This run uses the ASAP7 PDK with modified .lib files. The gates' delay, capacitance and power values were changed, so the results differ from those of the original ASAP7. The other PDK files (.lef, .gds, wire RC) are unchanged.

===== src/rtl/kgp_pkg.sv =====
// Shared KGP-RISC definitions: branch type encodings and program counter defaults.
package kgp_pkg;

  localparam int PC_W_DEF    = 32;
  localparam int PC_STEP_DEF = 1;

  typedef enum logic [2:0] {
    BR_B    = 3'd0,
    BR_BR   = 3'd1,
    BR_BLTZ = 3'd2,
    BR_BZ   = 3'd3,
    BR_BNZ  = 3'd4,
    BR_BL   = 3'd5,
    BR_BCY  = 3'd6,
    BR_BNCY = 3'd7
  } br_type_e;

endpackage


===== src/rtl/branch_cond.sv =====
// Combinational branch condition evaluator for the eight KGP-RISC branch types.
module branch_cond
  import kgp_pkg::*;
(
  input  logic [2:0] br_type,
  input  logic       zero,
  input  logic       neg,
  input  logic       carry_q,
  output logic       cond
);

  always_comb begin
    cond = 1'b0;
    case (br_type)
      BR_B, BR_BR, BR_BL: cond = 1'b1;
      BR_BLTZ:            cond = neg;
      BR_BZ:              cond = zero;
      BR_BNZ:             cond = ~zero;
      BR_BCY:             cond = carry_q;
      BR_BNCY:            cond = ~carry_q;
      default:            cond = 1'b0;
    endcase
  end

endmodule


===== src/rtl/branch_pc_unit.sv =====
// Execute-stage branch resolution: flag register, branch decision, PC update,
// BL link write and a one-cycle flush after every taken branch.
module branch_pc_unit
  import kgp_pkg::*;
#(
  parameter int PC_W    = PC_W_DEF,
  parameter int PC_STEP = PC_STEP_DEF,
  parameter int OFF_W   = 16
) (
  input  logic             clk,
  input  logic             rst,
  input  logic             stall,
  input  logic             flag_we,
  input  logic             carry_in,
  input  logic             ovf_in,
  input  logic             zero_in,
  input  logic             neg_in,
  input  logic             br_en,
  input  logic [2:0]       br_type,
  input  logic [OFF_W-1:0] br_off,
  input  logic [PC_W-1:0]  rs_val,
  output logic [PC_W-1:0]  pc,
  output logic             taken,
  output logic             flush,
  output logic             link_we,
  output logic [PC_W-1:0]  link_val,
  output logic             carry_q,
  output logic             ovf_q
);

  logic                   cond;
  logic                   vld_p0;
  logic signed [PC_W-1:0] off_sext;
  logic [PC_W-1:0]        target;
  logic [PC_W-1:0]        pc_nxt;

  branch_cond u_cond (
    .br_type (br_type),
    .zero    (zero_in),
    .neg     (neg_in),
    .carry_q (carry_q),
    .cond    (cond)
  );

  // A squashed (flushed) or stalled slot never resolves a branch.
  assign vld_p0   = br_en & ~flush & ~stall;
  assign taken    = vld_p0 & cond;
  assign link_we  = taken & (br_type == BR_BL);
  assign link_val = pc + PC_W'(PC_STEP);

  assign off_sext = PC_W'(signed'(br_off));
  assign target   = (br_type == BR_BR) ? rs_val : pc + PC_W'(off_sext);

  always_comb begin
    pc_nxt = link_val;
    if (stall)      pc_nxt = pc;
    else if (taken) pc_nxt = target;
  end

  // Stage boundary: decision in cycle N, new pc and flush visible in N+1.
  always_ff @(posedge clk or negedge rst) begin
    if (!rst) begin
      pc      <= '0;
      flush   <= 1'b0;
      carry_q <= 1'b0;
      ovf_q   <= 1'b0;
    end else if (!stall) begin
      pc    <= pc_nxt;
      flush <= taken;
      if (flag_we && !flush) begin
        carry_q <= carry_in;
        ovf_q   <= ovf_in;
      end
    end
  end

endmodule


===== config.mk =====
export PLATFORM = asap7
export DESIGN_NAME = branch_pc_unit
export DESIGN_NICKNAME = d
export VERILOG_FILES = /design/src/rtl/kgp_pkg.sv /design/src/rtl/branch_cond.sv /design/src/rtl/branch_pc_unit.sv
export SDC_FILE = /design/constraint.sdc
export NUM_CORES = 1
export LEC_CHECK = 0
export BUFFER_PORTS_ARGS = -buffer_cell BUFx2_ASAP7_75t_R
export CAP_MARGIN = 20
export CORE_ASPECT_RATIO = 0.75
export CORE_UTILIZATION = 50
export CORNER = TC
export DETAILED_ROUTE_END_ITERATION = 12
export PLACE_DENSITY = 0.88
export SETUP_SLACK_MARGIN = 2.0
export SYNTH_ARGS = -nofsm -noshare
export SYNTH_HDL_FRONTEND = slang
export SYNTH_HIERARCHICAL = 1
export SYNTH_MINIMUM_KEEP_SIZE = 0
export SYNTH_SLANG_ARGS = --single-unit
export TC_NLDM_LIB_FILES = /design/modified/asap7sc7p5t_AO_RVT_TT_nldm_211120.lib /design/modified/asap7sc7p5t_INVBUF_RVT_TT_nldm_220122.lib /design/modified/asap7sc7p5t_OA_RVT_TT_nldm_211120.lib /design/modified/asap7sc7p5t_SIMPLE_RVT_TT_nldm_211120.lib /design/modified/asap7sc7p5t_SEQ_RVT_TT_nldm_220123.lib

===== constraint.sdc =====
# times in ps, capacitances in fF
create_clock -name clk -period 610 [get_ports clk]
set_input_delay 61 -clock clk [delete_from_list [all_inputs] [get_ports clk]]
set_output_delay 61 -clock clk [all_outputs]
set_load 3 [all_outputs]

===== asap7_excerpts/config.mk =====
# From asap7/config.mk (excerpt)
# The design's config.mk overrides what is set with ?=.
export DONT_USE_CELLS          = *x1p*_ASAP7* *xp*_ASAP7*
export DONT_USE_CELLS          += SDF* ICG*
export PLACE_DENSITY ?= 0.60
export MIN_ROUTING_LAYER       ?= M2
export MIN_CLK_ROUTING_LAYER   ?= M4
export MAX_ROUTING_LAYER       ?= M7

===== asap7_excerpts/tech.lef =====
# From asap7/lef/asap7_tech_1x_201209.lef (excerpt)
LAYER M2
  TYPE ROUTING ;
  DIRECTION HORIZONTAL ;
  WIDTH 0.018 ;
  PITCH 0.045 0.036 ;
END M2
LAYER M3
  TYPE ROUTING ;
  DIRECTION VERTICAL ;
  PITCH 0.036 ;
  WIDTH 0.018 ;
END M3
LAYER M4
  TYPE ROUTING ;
  DIRECTION HORIZONTAL ;
  PITCH 0.048 ;
  WIDTH 0.024 ;
END M4
LAYER M5
  TYPE ROUTING ;
  DIRECTION VERTICAL ;
  PITCH 0.048 ;
  WIDTH 0.024 ;
END M5
LAYER M6
  TYPE ROUTING ;
  DIRECTION HORIZONTAL ;
  PITCH 0.064 ;
  WIDTH 0.032 ;
END M6
LAYER M7
  TYPE ROUTING ;
  DIRECTION VERTICAL ;
  PITCH 0.064 ;
  WIDTH 0.032 ;
  TYPE ROUTING ;
  DIRECTION VERTICAL ;
END M7
# From asap7/lef/asap7sc7p5t_28_R_1x_220121a.lef (excerpt)
SITE asap7sc7p5t
  CLASS CORE ;
  SIZE 0.054 BY 0.270 ;
END asap7sc7p5t

===== asap7_excerpts/setRC.tcl =====
# From asap7/setRC.tcl (excerpt)
# Resistance in kohm and capacitance in fF, per um of wire. Final timing uses extracted values instead.
set_layer_rc -layer M2 -resistance 4.62311E-02 -capacitance 1.84542E-01
set_layer_rc -layer M3 -resistance 3.63251E-02 -capacitance 1.53955E-01
set_layer_rc -layer M4 -resistance 2.03083E-02 -capacitance 1.89434E-01
set_layer_rc -layer M5 -resistance 1.93005E-02 -capacitance 1.71593E-01
set_layer_rc -layer M6 -resistance 1.18619E-02 -capacitance 1.76146E-01
set_layer_rc -layer M7 -resistance 1.25311E-02 -capacitance 1.47030E-01
set_wire_rc -signal -resistance 3.23151E-02 -capacitance 1.73323E-01
set_wire_rc -clock -resistance 5.13971E-02 -capacitance 1.44549E-01

===== asap7_excerpts/modified/cells.lib =====
/* modified .lib: these are not the original PDK's values */
/* Excerpt of the modified library that the flow read. Cells: for some kinds of gate, the type with
   the most instances after synthesis (run 1). It also covers part of the worst setup path after
   layout (run 1). Delay tables are given for some arcs of that path, cut to the rows and columns
   near its slews and loads. Where several tables fit an arc's edges, the slowest sets its delay;
   tables that set no delay on this path are left out. The other tables are samples, cut to their
   first index points. Units and nominal conditions, the same in each file, are given once.
   Everything else is left out. */
/* /design/modified/asap7sc7p5t_AO_RVT_TT_nldm_211120.lib (modified) */
library (asap7sc7p5t_AO_RVT_TT_nldm_211120) {
  delay_model : table_lookup;
  capacitive_load_unit (1,ff);
  leakage_power_unit : "1pW";
  time_unit : "1ps";
  voltage_unit : "1V";
  input_threshold_pct_fall : 50;
  input_threshold_pct_rise : 50;
  nom_voltage : 0.7;
  output_threshold_pct_fall : 50;
  output_threshold_pct_rise : 50;
  slew_lower_threshold_pct_fall : 10;
  slew_lower_threshold_pct_rise : 10;
  slew_upper_threshold_pct_fall : 90;
  slew_upper_threshold_pct_rise : 90;
  lu_table_template (delay_template_7x7_x1) {
    variable_1 : input_net_transition;
    variable_2 : total_output_net_capacitance;
  }
  power_lut_template (power_template_7x7_x1) {
    variable_1 : input_transition_time;
    variable_2 : total_output_net_capacitance;
  }
  cell (AO21x1_ASAP7_75t_R) {
    area : 0.08748;
    leakage_power () {
      value : 211.119;
    }
    pin (Y) {
      direction : output;
      function : "(A1 * A2) + (B)";
      timing () {
        related_pin : "A1";
        timing_sense : positive_unate;
        timing_type : combinational;
        cell_rise (delay_template_7x7_x1) {
          index_1 ("5, 10, 20");
          index_2 ("0.72, 1.44, 2.88");
          values ( \
            "15.6505, 18.7223, 24.3041", \
            "16.6904, 19.7607, 25.3374", \
            "18.6007, 21.6742, 27.2622" \
          );
        }
      }
      internal_power () {
        related_pin : "B";
        when : "(!A1 * !A2)";
        rise_power (power_template_7x7_x1) {
          index_1 ("5, 10");
          index_2 ("0.72, 1.44");
          values ( \
            "0.131394, 0.136664", \
            "0.125986, 0.130958" \
          );
        }
      }
    }
    pin (A1) {
      direction : input;
      capacitance : 0.683911;
    }
    pin (A2) {
      direction : input;
      capacitance : 0.701125;
    }
    pin (B) {
      direction : input;
      capacitance : 0.702007;
    }
  }
}
/* /design/modified/asap7sc7p5t_INVBUF_RVT_TT_nldm_220122.lib (modified) */
library (asap7sc7p5t_INVBUF_RVT_TT_nldm_211120) {
  lu_table_template (delay_template_7x7_x1) {
    variable_1 : input_net_transition;
    variable_2 : total_output_net_capacitance;
  }
  cell (BUFx2_ASAP7_75t_R) {
    area : 0.0729;
    leakage_power () {
      value : 155.526;
    }
    pin (Y) {
      direction : output;
      function : "A";
    }
    pin (A) {
      direction : input;
      capacitance : 0.694563;
    }
  }
  cell (BUFx3_ASAP7_75t_R) {
    area : 0.08748;
    pin (Y) {
      direction : output;
      function : "A";
      timing () {
        related_pin : "A";
        timing_sense : positive_unate;
        timing_type : combinational;
        cell_fall (delay_template_7x7_x1) {
          index_1 ("10, 20, 40");
          index_2 ("1.44, 2.88, 5.76");
          values ( \
            "23.2828, 26.1193, 30.891", \
            "27.9686, 30.7802, 35.5255", \
            "35.8503, 38.8082, 43.7107" \
          );
        }
      }
    }
    pin (A) {
      direction : input;
      capacitance : 0.818467;
    }
  }
  cell (INVx1_ASAP7_75t_R) {
    area : 0.04374;
    leakage_power () {
      value : 47.0661;
    }
    pin (Y) {
      direction : output;
      function : "!A";
      timing () {
        related_pin : "A";
        timing_sense : negative_unate;
        timing_type : combinational;
        cell_rise (delay_template_7x7_x1) {
          index_1 ("5, 10");
          index_2 ("0.72, 1.44, 2.88");
          values ( \
            "8.08137, 11.5143, 18.2233", \
            "10.1783, 13.5906, 20.2561" \
          );
        }
      }
    }
    pin (A) {
      direction : input;
      capacitance : 0.762511;
    }
  }
}
/* /design/modified/asap7sc7p5t_OA_RVT_TT_nldm_211120.lib (modified) */
library (asap7sc7p5t_OA_RVT_TT_nldm_211120) {
  lu_table_template (delay_template_7x7_x1) {
    variable_1 : input_net_transition;
    variable_2 : total_output_net_capacitance;
  }
  cell (OA211x2_ASAP7_75t_R) {
    area : 0.11664;
    leakage_power () {
      value : 239.253;
    }
    pin (Y) {
      direction : output;
      function : "(A1 * B * C) + (A2 * B * C)";
      timing () {
        related_pin : "A1";
        timing_sense : positive_unate;
        timing_type : combinational;
        cell_rise (delay_template_7x7_x1) {
          index_1 ("5, 10, 20");
          index_2 ("1.44, 2.88, 5.76");
          values ( \
            "22.6628, 26.2695, 32.2912", \
            "23.8766, 27.4878, 33.5024", \
            "26.5429, 30.1411, 36.1379" \
          );
        }
      }
    }
    pin (A1) {
      direction : input;
      capacitance : 0.517378;
    }
    pin (A2) {
      direction : input;
      capacitance : 0.547922;
    }
    pin (B) {
      direction : input;
      capacitance : 0.417441;
    }
    pin (C) {
      direction : input;
      capacitance : 0.428721;
    }
  }
}
/* /design/modified/asap7sc7p5t_SIMPLE_RVT_TT_nldm_211120.lib (modified) */
library (asap7sc7p5t_SIMPLE_RVT_TT_nldm_211120) {
  lu_table_template (delay_template_7x7_x1) {
    variable_1 : input_net_transition;
    variable_2 : total_output_net_capacitance;
  }
  power_lut_template (power_template_7x7_x1) {
    variable_1 : input_transition_time;
    variable_2 : total_output_net_capacitance;
  }
  cell (AND2x2_ASAP7_75t_R) {
    area : 0.08748;
    leakage_power () {
      value : 137.803;
    }
    pin (Y) {
      direction : output;
      function : "(A * B)";
      timing () {
        related_pin : "A";
        timing_sense : positive_unate;
        timing_type : combinational;
        cell_rise (delay_template_7x7_x1) {
          index_1 ("5, 10, 20");
          index_2 ("1.44, 2.88");
          values ( \
            "21.1913, 25.099", \
            "22.5123, 26.4082", \
            "25.0299, 28.9191" \
          );
        }
      }
    }
    pin (A) {
      direction : input;
      capacitance : 0.454326;
    }
    pin (B) {
      direction : input;
      capacitance : 0.494743;
    }
  }
  cell (MAJx2_ASAP7_75t_R) {
    area : 0.13122;
    leakage_power () {
      value : 230.07;
    }
    pin (Y) {
      direction : output;
      function : "(A * B) + (A * C) + (B * C)";
      timing () {
        related_pin : "A";
        timing_sense : positive_unate;
        timing_type : combinational;
        cell_rise (delay_template_7x7_x1) {
          index_1 ("5, 10, 20");
          index_2 ("1.44, 2.88");
          values ( \
            "32.4917, 38.2572", \
            "34.7034, 40.4575", \
            "39.5534, 45.285" \
          );
        }
      }
    }
    pin (A) {
      direction : input;
      capacitance : 0.615547;
    }
    pin (B) {
      direction : input;
      capacitance : 1.16154;
    }
    pin (C) {
      direction : input;
      capacitance : 0.98778;
    }
  }
  cell (NAND2x1_ASAP7_75t_R) {
    area : 0.08748;
    leakage_power () {
      value : 108.57;
    }
    pin (Y) {
      direction : output;
      function : "(!A) + (!B)";
      timing () {
        related_pin : "A";
        timing_sense : negative_unate;
        timing_type : combinational;
        cell_rise (delay_template_7x7_x1) {
          index_1 ("5, 10, 20");
          index_2 ("0.72, 1.44, 2.88");
          values ( \
            "10.7922, 13.875, 19.8877", \
            "12.5762, 15.7602, 21.7528", \
            "16.3807, 19.5047, 25.5716" \
          );
        }
      }
    }
    pin (A) {
      direction : input;
      capacitance : 0.960478;
    }
    pin (B) {
      direction : input;
      capacitance : 0.960621;
    }
  }
  cell (NOR2x1_ASAP7_75t_R) {
    area : 0.08748;
    leakage_power () {
      value : 156.74;
    }
    pin (Y) {
      direction : output;
      function : "(!A * !B)";
    }
    pin (A) {
      direction : input;
      capacitance : 1.1015;
    }
    pin (B) {
      direction : input;
      capacitance : 1.1189;
    }
  }
  cell (NOR3x1_ASAP7_75t_R) {
    area : 0.16038;
    pin (Y) {
      direction : output;
      function : "(!A * !B * !C)";
      timing () {
        related_pin : "C";
        timing_sense : negative_unate;
        timing_type : combinational;
        cell_rise (delay_template_7x7_x1) {
          index_1 ("20, 40, 80");
          index_2 ("1.44, 2.88");
          values ( \
            "23.5102, 30.7056", \
            "27.8121, 35.6875", \
            "33.3815, 42.578" \
          );
        }
      }
    }
    pin (A) {
      direction : input;
      capacitance : 1.44742;
    }
    pin (B) {
      direction : input;
      capacitance : 1.40603;
    }
    pin (C) {
      direction : input;
      capacitance : 1.35872;
    }
  }
  cell (OR3x1_ASAP7_75t_R) {
    area : 0.08748;
    leakage_power () {
      value : 88.9079;
    }
    pin (Y) {
      direction : output;
      function : "(A) + (B) + (C)";
    }
    pin (A) {
      direction : input;
      capacitance : 0.532358;
    }
    pin (B) {
      direction : input;
      capacitance : 0.497756;
    }
    pin (C) {
      direction : input;
      capacitance : 0.498013;
    }
  }
  cell (OR4x1_ASAP7_75t_R) {
    area : 0.10206;
    pin (Y) {
      direction : output;
      function : "(A) + (B) + (C) + (D)";
      timing () {
        related_pin : "C";
        timing_sense : positive_unate;
        timing_type : combinational;
        cell_fall (delay_template_7x7_x1) {
          index_1 ("20, 40, 80");
          index_2 ("1.44, 2.88, 5.76");
          values ( \
            "38.3853, 44.2495, 54.0797", \
            "41.8076, 47.6622, 57.4727", \
            "47.3119, 53.395, 63.4379" \
          );
        }
      }
    }
    pin (A) {
      direction : input;
      capacitance : 0.536558;
    }
    pin (B) {
      direction : input;
      capacitance : 0.496669;
    }
    pin (C) {
      direction : input;
      capacitance : 0.492999;
    }
    pin (D) {
      direction : input;
      capacitance : 0.510509;
    }
  }
  cell (OR5x1_ASAP7_75t_R) {
    area : 0.11664;
    pin (Y) {
      direction : output;
      function : "(A) + (B) + (C) + (D) + (E)";
      timing () {
        related_pin : "E";
        timing_sense : positive_unate;
        timing_type : combinational;
        cell_fall (delay_template_7x7_x1) {
          index_1 ("40, 80");
          index_2 ("1.44, 2.88");
          values ( \
            "50.0048, 56.4748", \
            "54.3936, 60.9539" \
          );
        }
      }
    }
    pin (A) {
      direction : input;
      capacitance : 0.464995;
    }
    pin (B) {
      direction : input;
      capacitance : 0.4227;
    }
    pin (C) {
      direction : input;
      capacitance : 0.421205;
    }
    pin (D) {
      direction : input;
      capacitance : 0.421772;
    }
    pin (E) {
      direction : input;
      capacitance : 0.45535;
    }
  }
  cell (TIEHIx1_ASAP7_75t_R) {
    area : 0.04374;
    leakage_power () {
      value : 1.06974;
    }
    pin (H) {
      direction : output;
      function : "1";
    }
  }
  cell (XNOR2x2_ASAP7_75t_R) {
    area : 0.16038;
    leakage_power () {
      value : 293.306;
    }
    pin (Y) {
      direction : output;
      function : "(A * B) + (!A * !B)";
      timing () {
        related_pin : "B";
        timing_sense : negative_unate;
        timing_type : combinational;
        when : "!A";
        cell_fall (delay_template_7x7_x1) {
          index_1 ("40, 80, 160");
          index_2 ("1.44, 2.88");
          values ( \
            "61.1346, 66.4126", \
            "69.2971, 74.537", \
            "80.7666, 86.026" \
          );
        }
      }
      internal_power () {
        related_pin : "B";
        when : "!A";
        rise_power (power_template_7x7_x1) {
          index_1 ("5, 10");
          index_2 ("1.44, 2.88, 5.76");
          values ( \
            "0.974485, 0.990083, 1.00541", \
            "0.966607, 0.981558, 0.996323" \
          );
        }
      }
    }
    pin (A) {
      direction : input;
      capacitance : 0.943475;
    }
    pin (B) {
      direction : input;
      capacitance : 0.912138;
    }
  }
}
/* /design/modified/asap7sc7p5t_SEQ_RVT_TT_nldm_220123.lib (modified) */
library (asap7sc7p5t_SEQ_RVT_TT_nldm_220123) {
  lu_table_template (delay_template_7x7) {
    variable_1 : input_net_transition;
    variable_2 : total_output_net_capacitance;
  }
  power_lut_template (passive_power_template_7x1) {
    variable_1 : input_transition_time;
  }
  cell (DFFASRHQNx1_ASAP7_75t_R) {
    area : 0.37908;
    leakage_power () {
      value : 470.345;
    }
    pin (QN) {
      direction : output;
      function : "IQN";
      timing () {
        related_pin : "CLK";
        timing_sense : non_unate;
        timing_type : rising_edge;
        cell_fall (delay_template_7x7) {
          index_1 ("10, 20, 40");
          index_2 ("1.44, 2.88");
          values ( \
            "100.561, 115.828", \
            "106.204, 121.474", \
            "115.722, 130.996" \
          );
        }
      }
    }
    pin (CLK) {
      direction : input;
      capacitance : 0.55085;
      internal_power () {
        when : "(!D * !RESETN * !SETN * !QN)";
        rise_power (passive_power_template_7x1) {
          index_1 ("5, 10");
          values ( \
            "0.291045, 0.287878" \
          );
        }
      }
    }
    pin (D) {
      direction : input;
      capacitance : 0.668398;
    }
    pin (RESETN) {
      direction : input;
      capacitance : 0.88035;
    }
    pin (SETN) {
      direction : input;
      capacitance : 1.28455;
    }
    ff (IQN,IQNN) {
      clear : "!SETN";
      clocked_on : "CLK";
      next_state : "!D";
      preset : "!RESETN";
    }
  }
}

Results with the modified .lib:
== The excerpt's cells in the synthesized netlist (run 1) ==
{| class="wikitable"
|+ Cells by type
! library cell !! number !! area (µm²)
|-
| INVx1 || 84 || 3.674
|-
| XNOR2x2 || 60 || 9.623
|-
| AO21x1 || 46 || 4.024
|-
| AND2x2 || 40 || 3.499
|-
| BUFx2 || 36 || 2.624
|-
| DFFASRHQNx1 || 35 || 13.268
|-
| NAND2x1 || 33 || 2.887
|-
| OR3x1 || 26 || 2.274
|-
| OA211x2 || 24 || 2.799
|-
| NOR2x1 || 18 || 1.575
|-
| OR4x1 || 10 || 1.021
|-
| OR5x1 || 9 || 1.050
|-
| MAJx2 || 4 || 0.525
|-
| NOR3x1 || 2 || 0.321
|-
| TIEHIx1 || 1 || 0.044
|-
| other types (23) || 185 || 23.430
|-
| total || 613 || 72.638
|}

== Worst setup path after layout (run 1), arc by arc ==
Extracted parasitics: loads include the wires, and delays are computed at the effective capacitance, not at the whole load.

* Path kind: register -> output
* Clock arrival at the launching flip-flop: 79.1 ps

{| class="wikitable"
|+ Arcs
! library cell !! timing arc !! edges !! input wire delay (ps) !! input slew (ps) !! fanout !! output load (fF) !! cell delay (ps)
|-
| DFFASRHQNx1 || CLK->QN || rise->fall || 0.0 || 34.6 || 2 || 1.50 || 113.7
|-
| OR5x1 || E->Y || fall->fall || 0.1 || 47.2 || 2 || 2.04 || 53.4
|-
| OR4x1 || C->Y || fall->fall || 0.2 || 23.7 || 2 || 1.78 || 40.3
|-
| OR4x1 || C->Y || fall->fall || 0.2 || 20.5 || 2 || 1.78 || 39.8
|-
| OR3x1 || C->Y || fall->fall || 0.2 || 20.4 || 2 || 1.96 || 32.8
|-
| OR3x1 || C->Y || fall->fall || 0.2 || 19.3 || 2 || 1.62 || 31.4
|-
| OR3x1 || C->Y || fall->fall || 0.1 || 17.9 || 2 || 2.34 || 33.7
|-
| NOR3x1 || C->Y || fall->rise || 0.2 || 23.0 || 2 || 2.06 || 27.2
|-
| XNOR2x2 || B->Y || rise->fall || 0.2 || 55.1 || 1 || 1.21 || 63.3
|-
| BUFx3 || A->Y || fall->fall || 0.2 || 17.8 || 1 || 3.31 || 30.3
|}

* Data arrival time: 547.1 ps
* Required time: 549.0 ps
* Setup slack: 1.9 ps

Results with the modified .lib:
==> results of run 1 <==
## registers in the layout, summed over array words and instances (netlist names)
name / cells
flush: 1
pc: 32
ovf_q: 1
carry_q: 1
## stage by stage
| stage | instances | TNS, ps | hold slack (ps) |
|---|---|---|---|
| 2_1_floorplan | 647 | 0 | 25.4 |
| 3_3_place_gp | 843 | 0 | 83.1 |
| 3_5_place_dp | 843 | 0 | 83.7 |
| 4_1_cts | 861 | 0 | 0.469 |
| 5_1_grt | 865 | -14.2 | 1.77 |
| 6_report | 865 | 0 | 1.30 |
## cell type report
type | count | share of cell area [%]
tap | 76 | 2.53
timing repair buffer | 170 | 14.9
tie | 35 | 1.75
clock buffer | 5 | 0.584
sequential | 35 | 15.2
clock inverter | 3 | 0.267
inverter | 84 | 4.20
multi-input combinational | 457 | 60.6
## worst max-delay path, cell delays in order, from the launching register on
cell,delay [ps]
DFFASRHQNx1,114
OR5x1,53
OR4x1,40
OR4x1,40
OR3x1,33
OR3x1,31
OR3x1,34
NOR3x1,27
XNOR2x2,63
BUFx3,30
## cell families after synthesis
| group | after synthesis | synth area share, % |
|---|---|---|
| other | 1 | 0.0602 |
| AO/OA/AOI/OAI | 183 | 30.5 |
| adder cells (fa/ha/maj) | 5 | 1.00 |
| flip-flops | 35 | 18.3 |
| XOR/XNOR | 76 | 16.8 |
| buffers and inverters | 120 | 8.67 |
| AND/OR/NAND/NOR | 193 | 24.7 |
## cell usage in the layout, fill, tap and decap left out, types with 2 or more instances in the layout
| cell | synthesis | final |
|---|---|---|
| BUFx2 | 36 | 129 |
| INVx1 | 84 | 84 |
| XNOR2x2 | 60 | 60 |
| AO21x1 | 46 | 46 |
| BUFx3 | 0 | 41 |
| AND2x2 | 40 | 40 |
| DFFASRHQNx1 | 35 | 35 |
| TIEHIx1 | 1 | 35 |
| NAND2x1 | 33 | 33 |
| OR3x1 | 26 | 26 |
| OA211x2 | 24 | 24 |
| OA21x2 | 24 | 24 |
| AND4x1 | 23 | 23 |
| NOR2x1 | 18 | 18 |
| AO221x1 | 18 | 18 |
| OAI21x1 | 17 | 17 |
| XOR2x2 | 14 | 14 |
| AND3x1 | 14 | 14 |
| OR2x2 | 12 | 12 |
| OR4x1 | 10 | 10 |
| AOI21x1 | 10 | 10 |
| AO222x2 | 10 | 10 |
| OR5x1 | 9 | 9 |
| AO22x1 | 7 | 7 |
| AO32x1 | 5 | 5 |
| AOI211x1 | 5 | 5 |
| AND5x1 | 5 | 5 |
| BUFx4 | 0 | 5 |
| MAJx2 | 4 | 4 |
| OA22x2 | 4 | 4 |
| OA222x2 | 3 | 3 |
| AOI221x1 | 3 | 3 |
| OA31x2 | 3 | 3 |
| NOR3x1 | 2 | 2 |
| XNOR2x1 | 2 | 2 |
| OAI22x1 | 2 | 2 |
| INVx3 | 0 | 2 |
## worst min-delay path by stage
stage              end  slack [ps]  cells past startpoint
6_report        pc[24]           1                      3
5_1_grt         pc[24]           2                      3
4_1_cts         pc[11]         0.5                      1
3_5_place_dp   carry_q          84                      2
3_3_place_gp     ovf_q          83                      2
2_1_floorplan  carry_q          25                      0
## power breakdown
group | internal [W] | total, W | switching, W
Combinational | 0.000520 | 0.000870 | 0.000350
Clock | 0.0000196 | 0.0000520 | 0.0000324
Sequential | 0.000113 | 0.000144 | 0.0000314
## metal layers
layer / up-vias / routed length [µm]
M1: 2505 / -
M2: 3629 / 689
M3: 687 / 898
M4: 77 / 370
M5: 0 / 50
M6: 0 / 0
M7: - / 0
## what timing repair did
item / 4_1_cts / 5_1_grt
endpoints found under the setup margin: 3 / 3
resized for setup: 1 / 2
setup buffers: 7 / 3
endpoints found under the hold margin: 3 / 1
hold buffers: 3 / 1
pin swaps: 4 / 3
==> results.md, run 1 <==
* Outcome: completed
* Rel. slew slack at 23.3%
* RSZ-0062 raised after global routing: yes
* Storage cell area at 13.3 µm²
* DR iter-0 viols at 247
* Share of layout cells above drive strength 1 at 47.9%
* Area growth, synth to finish at 20.4%
* Core area at 142 µm²
* Nets at 849
* Total power at 0.00107 W
* Leading cell types by count after synthesis: INVx1 (84), XNOR2x2 (60), AO21x1 (46)
* Fin. max-slew vios at 0
* Synth cell types at 38
* Fraction of registers with async set or reset after synthesis at 100%
* CP arrival at 547 ps
* Most frequent cell after synthesis: INVx1
* Post-DR wirelength/cell at 2.32 µm
* Crit. End Element: primary output
* Worst Hold Launch: br_type[2]
* CTS tree: built
* Cell accounting for the most synthesized area: DFFASRHQNx1
* R2R Setup Slk at 51 ps
* Util after Layout at 61.4%
* Synthesized area at 72.6 µm²
* First-pass iteration count of the detailed router at 4
* Clock sinks at 35
* CTS Buf Count at 5
* Clk buf depth at 2
* Syn. warnings at 33
* Leakage at 85.6 nW
* Reg2Reg Depth at 13
* Multi-input logic area at 53.0 µm²
* RR Startpoint: pc[0]
* Startpoint types: register
* Mapped Cells at 613
* Syn avg cell area at 0.118 µm²
* Starting Density at 51.0%
* Register bit total from synthesis at 35
* DRT Wirelength at 2010 µm
* Via density at 7.97
* WP data required at 549 ps
* Tcrit/Tclk final at 99.7%
* Pin count of the biggest net entering global routing at 36
* GR peak layer: M2
* Skew final at 5.44 ps
* Worst slew pin tran at 245 ps
* Vias at 6,898
* N_diodes at 0
* H-tree levels at 2
* Fillers at 770
* Vias in the first global route at 6,135
* M3 usage at 22.9%
* Die area at 198 µm²
* Routing usage on M4 at 4.88%
* Boundary Pins at 129
* First-pass GRT wire length at 3080 µm
* Die Y-Extent at 12.4 µm
* Capture point of the critical path: link_val[31]
* I/O Buffers at 128
* Hold Violations, Final at 0
* Post-DP Area at 85.5 µm²
* Final setup viols at 0
* Maxcap violations at 0
* WS Path Type: reg2out
* Yosys top cell area share at 18.3%
* DRC at 0
* CP Launch Point: pc[3]
* Clock slew at reported path FFs at 36 ps
* Post-DP HPWL at 1530 µm
* Row count at 38
* Fin crit period at 608 ps
* M2 Use GR at 29.9%
* Worst slack, placed at 34.3 ps
* Seq/Total Area, Yosys at 18.3%
* Top_reg_cell synth: DFFASRHQNx1
* Post-route setup slack at 1.87 ps
* Worst hold path type: in2reg
* Crit path max fanout at 2
* DIE WIDTH at 15.9 µm
* Worst VDD drop at 3060 µV
* Post-DRT Antenna Nets at 0
* Synth area leaders: DFFASRHQNx1 (18%), XNOR2x2 (13%), AO21x1 (5.5%), INVx1 (5.1%), AND2x2 (4.8%)
* Grt total ovfl at 0
* Maximum clock frequency at 1640 MHz
* Finished Cell Area at 87.5 µm²
* CTS root buffer: BUFx4
* PwrDens at 12,200 mW/mm²
* GRT Total Usage at 12.2%
* Worst flop-to-flop path endpoint: pc[14]
* Clock Latency Late Sink at 80 ps
* Routability cong. at 0.615
Note: power is estimated with default switching activity, not from simulation.
==> run 2, diff against run 1 <==
ABC_AREA = 1   (was unset)
PLACE_DENSITY = 0.86   (was 0.88)
Results with the modified .lib:
==> results.md, run 2 <==
* Outcome: completed
* Worst flop-to-flop path endpoint: pc[8]
* Maxcap violations at 0
* Worst VDD drop at 2470 µV
* DRT Wirelength at 2190 µm
* Clock slew at reported path FFs at 35 ps
* Syn. warnings at 33
* Post-synthesis simple-gate area fraction at 31.6%
* Register bit total from synthesis at 35
* Hold Violations, Final at 0
* WS Path Type: reg2out
* Worst Hold Path EP: pc[29]
* Die area at 232 µm²
* Synth area leaders: DFFASRHQNx1 (15%), OAI21x1 (15%), NAND2x1 (13%), AOI21x1 (10%), XOR2x2 (4.8%)
* Routability cong. at 0.601
* Crit. End Element: primary output
* Boundary Pins at 129
* Resize count post-CTS at 0
* RR Startpoint: pc[0]
* Clock Latency Late Sink at 80 ps
* Post-DP HPWL at 1770 µm
* Fin Setup TNS at 0 ps
* Cells after DPL at 1,003
* Post-DR wirelength/cell at 2.13 µm
* Starting Density at 50.7%
* Clk buf depth at 2
* CP top delay family: simple AND/OR/NAND/NOR gates
* Most common cell after layout, fill and taps aside: BUFx2
* Xor/xnor share of the synthesized area at 6.07%
* Main combinational cell family by area after synthesis: compound AO/OA/AOI/OAI gates
* Pin count of the biggest net entering global routing at 49
* PwrDens at 8310 mW/mm²
* M3 usage at 20.2%
* Fin crit period at 589 ps
* Seq/Total Area, Yosys at 15.2%
* Crit path max fanout at 8
* Leading cell types by count after synthesis: NAND2x1 (127), OAI21x1 (110), INVx1 (87)
* Multi-input logic area at 65.3 µm²
* GRT Total Usage at 11.4%
* Startpoint types: register
* WP data required at 549 ps
* Clock sinks at 35
* WHS Path Cells at 4
* Yosys top cell area share at 15.2%
* CTS tree: built
* Area growth, synth to finish at 14.4%
* Routing usage on M4 at 3.48%
* Worst hold path type: in2reg
* Tcrit/Tclk final at 96.5%
* Compound-gate portion of the synthesized area at 37.0%
* DIE WIDTH at 17.2 µm
* Storage cell area at 13.3 µm²
* Share of layout cells above drive strength 1 at 36.3%
* GR peak layer: M2
* Worst Hold Launch: rs_val[29]
* Nets at 1,004
* Top_reg_cell synth: DFFASRHQNx1
* CP max stage cell: DFFASRHQNx1
* Most frequent CP cell: OR3x1
* Most frequent cell after synthesis: NAND2x1
* Most frequent cells in the layout: BUFx2 (137), NAND2x1 (127), OAI21x1 (110)
* Mapped Cells at 782
* Rel. slew slack at 22.6%
* Worst path buffer plus inverter count at 3
* Core area at 172 µm²
* Fraction of registers with async set or reset after synthesis at 100%
* H-tree levels at 2
* Skew final at 5.11 ps
* Leakage at 94.8 nW
* First-pass GRT wire length at 3390 µm
* Post-route setup slack at 21.3 ps
* Final setup viols at 0
* CP arrival at 528 ps
* M2 WL at 833 µm
* Synth cell types at 43
* M3 wire length at 950 µm
* RSZ-0062 raised after global routing: no
* M4 WL at 341 µm
* Fin. max-slew vios at 0
* Syn avg cell area at 0.111 µm²
* Max reg flops at 32
* Worst slew pin tran at 248 ps
* Worst slack, placed at 103 ps
* Grt total ovfl at 0
* Die Y-Extent at 13.4 µm
* Non-filler cells in the finished layout at 1,028
* Cell accounting for the most synthesized area: DFFASRHQNx1
* DRC at 0
* Crit path cell chain: INVx3, NAND2x2, OR3x1, OR3x4, OR3x1, XOR2x2, INVx1, BUFx2
* Vias in the first global route at 6,634
* CTS root buffer: BUFx4
* Adder-cell share of the synthesized area at 0.234%
* Via density at 7.28
* I/O Buffers at 128
* M2 Use GR at 29.3%
* DR iter-0 viols at 161
* First-pass iteration count of the detailed router at 3
* Fillers at 912
* Row count at 42
* Maximum clock frequency at 1700 MHz
* CTS Buf Count at 5
* Post-DRT Antenna Nets at 0
* Synthesized area at 87.2 µm²
* N_diodes at 0
* Total power at 0.000829 W
* Reg2Reg Depth at 12
* Vias at 7,482
* Largest Register: pc
* CP peak stage delay at 142 ps
* R2R Setup Slk at 93 ps
## run 2: cell types whose count changed in the layout (fill, tap and decap cells not counted), moves of 21 or more
cell     previous run  this run
OAI21x1            17       110
XNOR2x2            60         7
NOR2x1             18        45
OA211x2            24         3
NAND2x2             0        28
NAND2x1            33       127
BUFx3              41        17
AOI21x1            10        76
## run 2: how the worst max path moves through the flow
stage,from,end,cells past startpoint
final,pc[15],link_val[23],8
after CTS,pc[4],link_val[23],8
after global routing,pc[11],link_val[23],7
after detailed placement,pc[0],pc[20],15
after floorplan,pc[0],pc[8],12
after global placement,pc[4],link_val[23],8
## run 2: metrics by stage
step | cell area, µm² | hold WS [ps] | utilization (%)
final | 99.7 | 2.90 | 58.0
after CTS | 98.7 | 0.00137 | 57.3
after floorplan | 88.6 | 25.4 | -
after global routing | 99.7 | 0.180 | 58.0
after detailed placement | 97.6 | 84.2 | 56.7
after global placement | 97.6 | 84.3 | 56.7
## run 2: kinds of logic (layout without fill, tap and decap cells)
family          after synthesis  after routing
simple gates                288            288
compound gates              287            287
buf+inv                     137            265
flops                        35             35
xor+xnor                     33             33
fa+ha+maj                     1              1
other cells                   1             35
## run 2: where the power goes
group / leakage, nW / switching, W / internal (W)
Combinational: 83.6 / 0.000324 / 0.000319
Sequential: 10.2 / 0.0000381 / 0.0000965
Clock: 0.916 / 0.0000318 / 0.0000196
## run 2: repair_timing
action | in CTS | in global routing
hold buffers | 4 | 5
hold endpoints to repair | 4 | 7
setup endpoints to repair | 0 | 3
setup buffers | 0 | 8
## run 2: cell type report
type                       instances  area share (%)
inverter                         103            4.98
clock inverter                     3           0.234
multi-input combinational        609            65.5
timing repair buffer             154            11.5
clock buffer                       5           0.512
sequential                        35            13.3
tie                               35            1.53
tap                               84            2.46
## run 2: metal layers
layer,share of wire [%],vias up
M1,-,2847
M2,38,3917
M3,43,636
M4,16,82
M5,3.0,0
M6,0,0
M7,0,-
## run 2: worst reg2reg max path: cells and delay by family (launching register included)
kind | cells | stage delay, ps
AO/OA/AOI/OAI | 4 | 80
XOR/XNOR | 1 | 52
adder cells (fa/ha/maj) | 1 | 36
buffers and inverters | 4 | 117
flip-flops | 1 | 143
AND/OR/NAND/NOR | 2 | 57
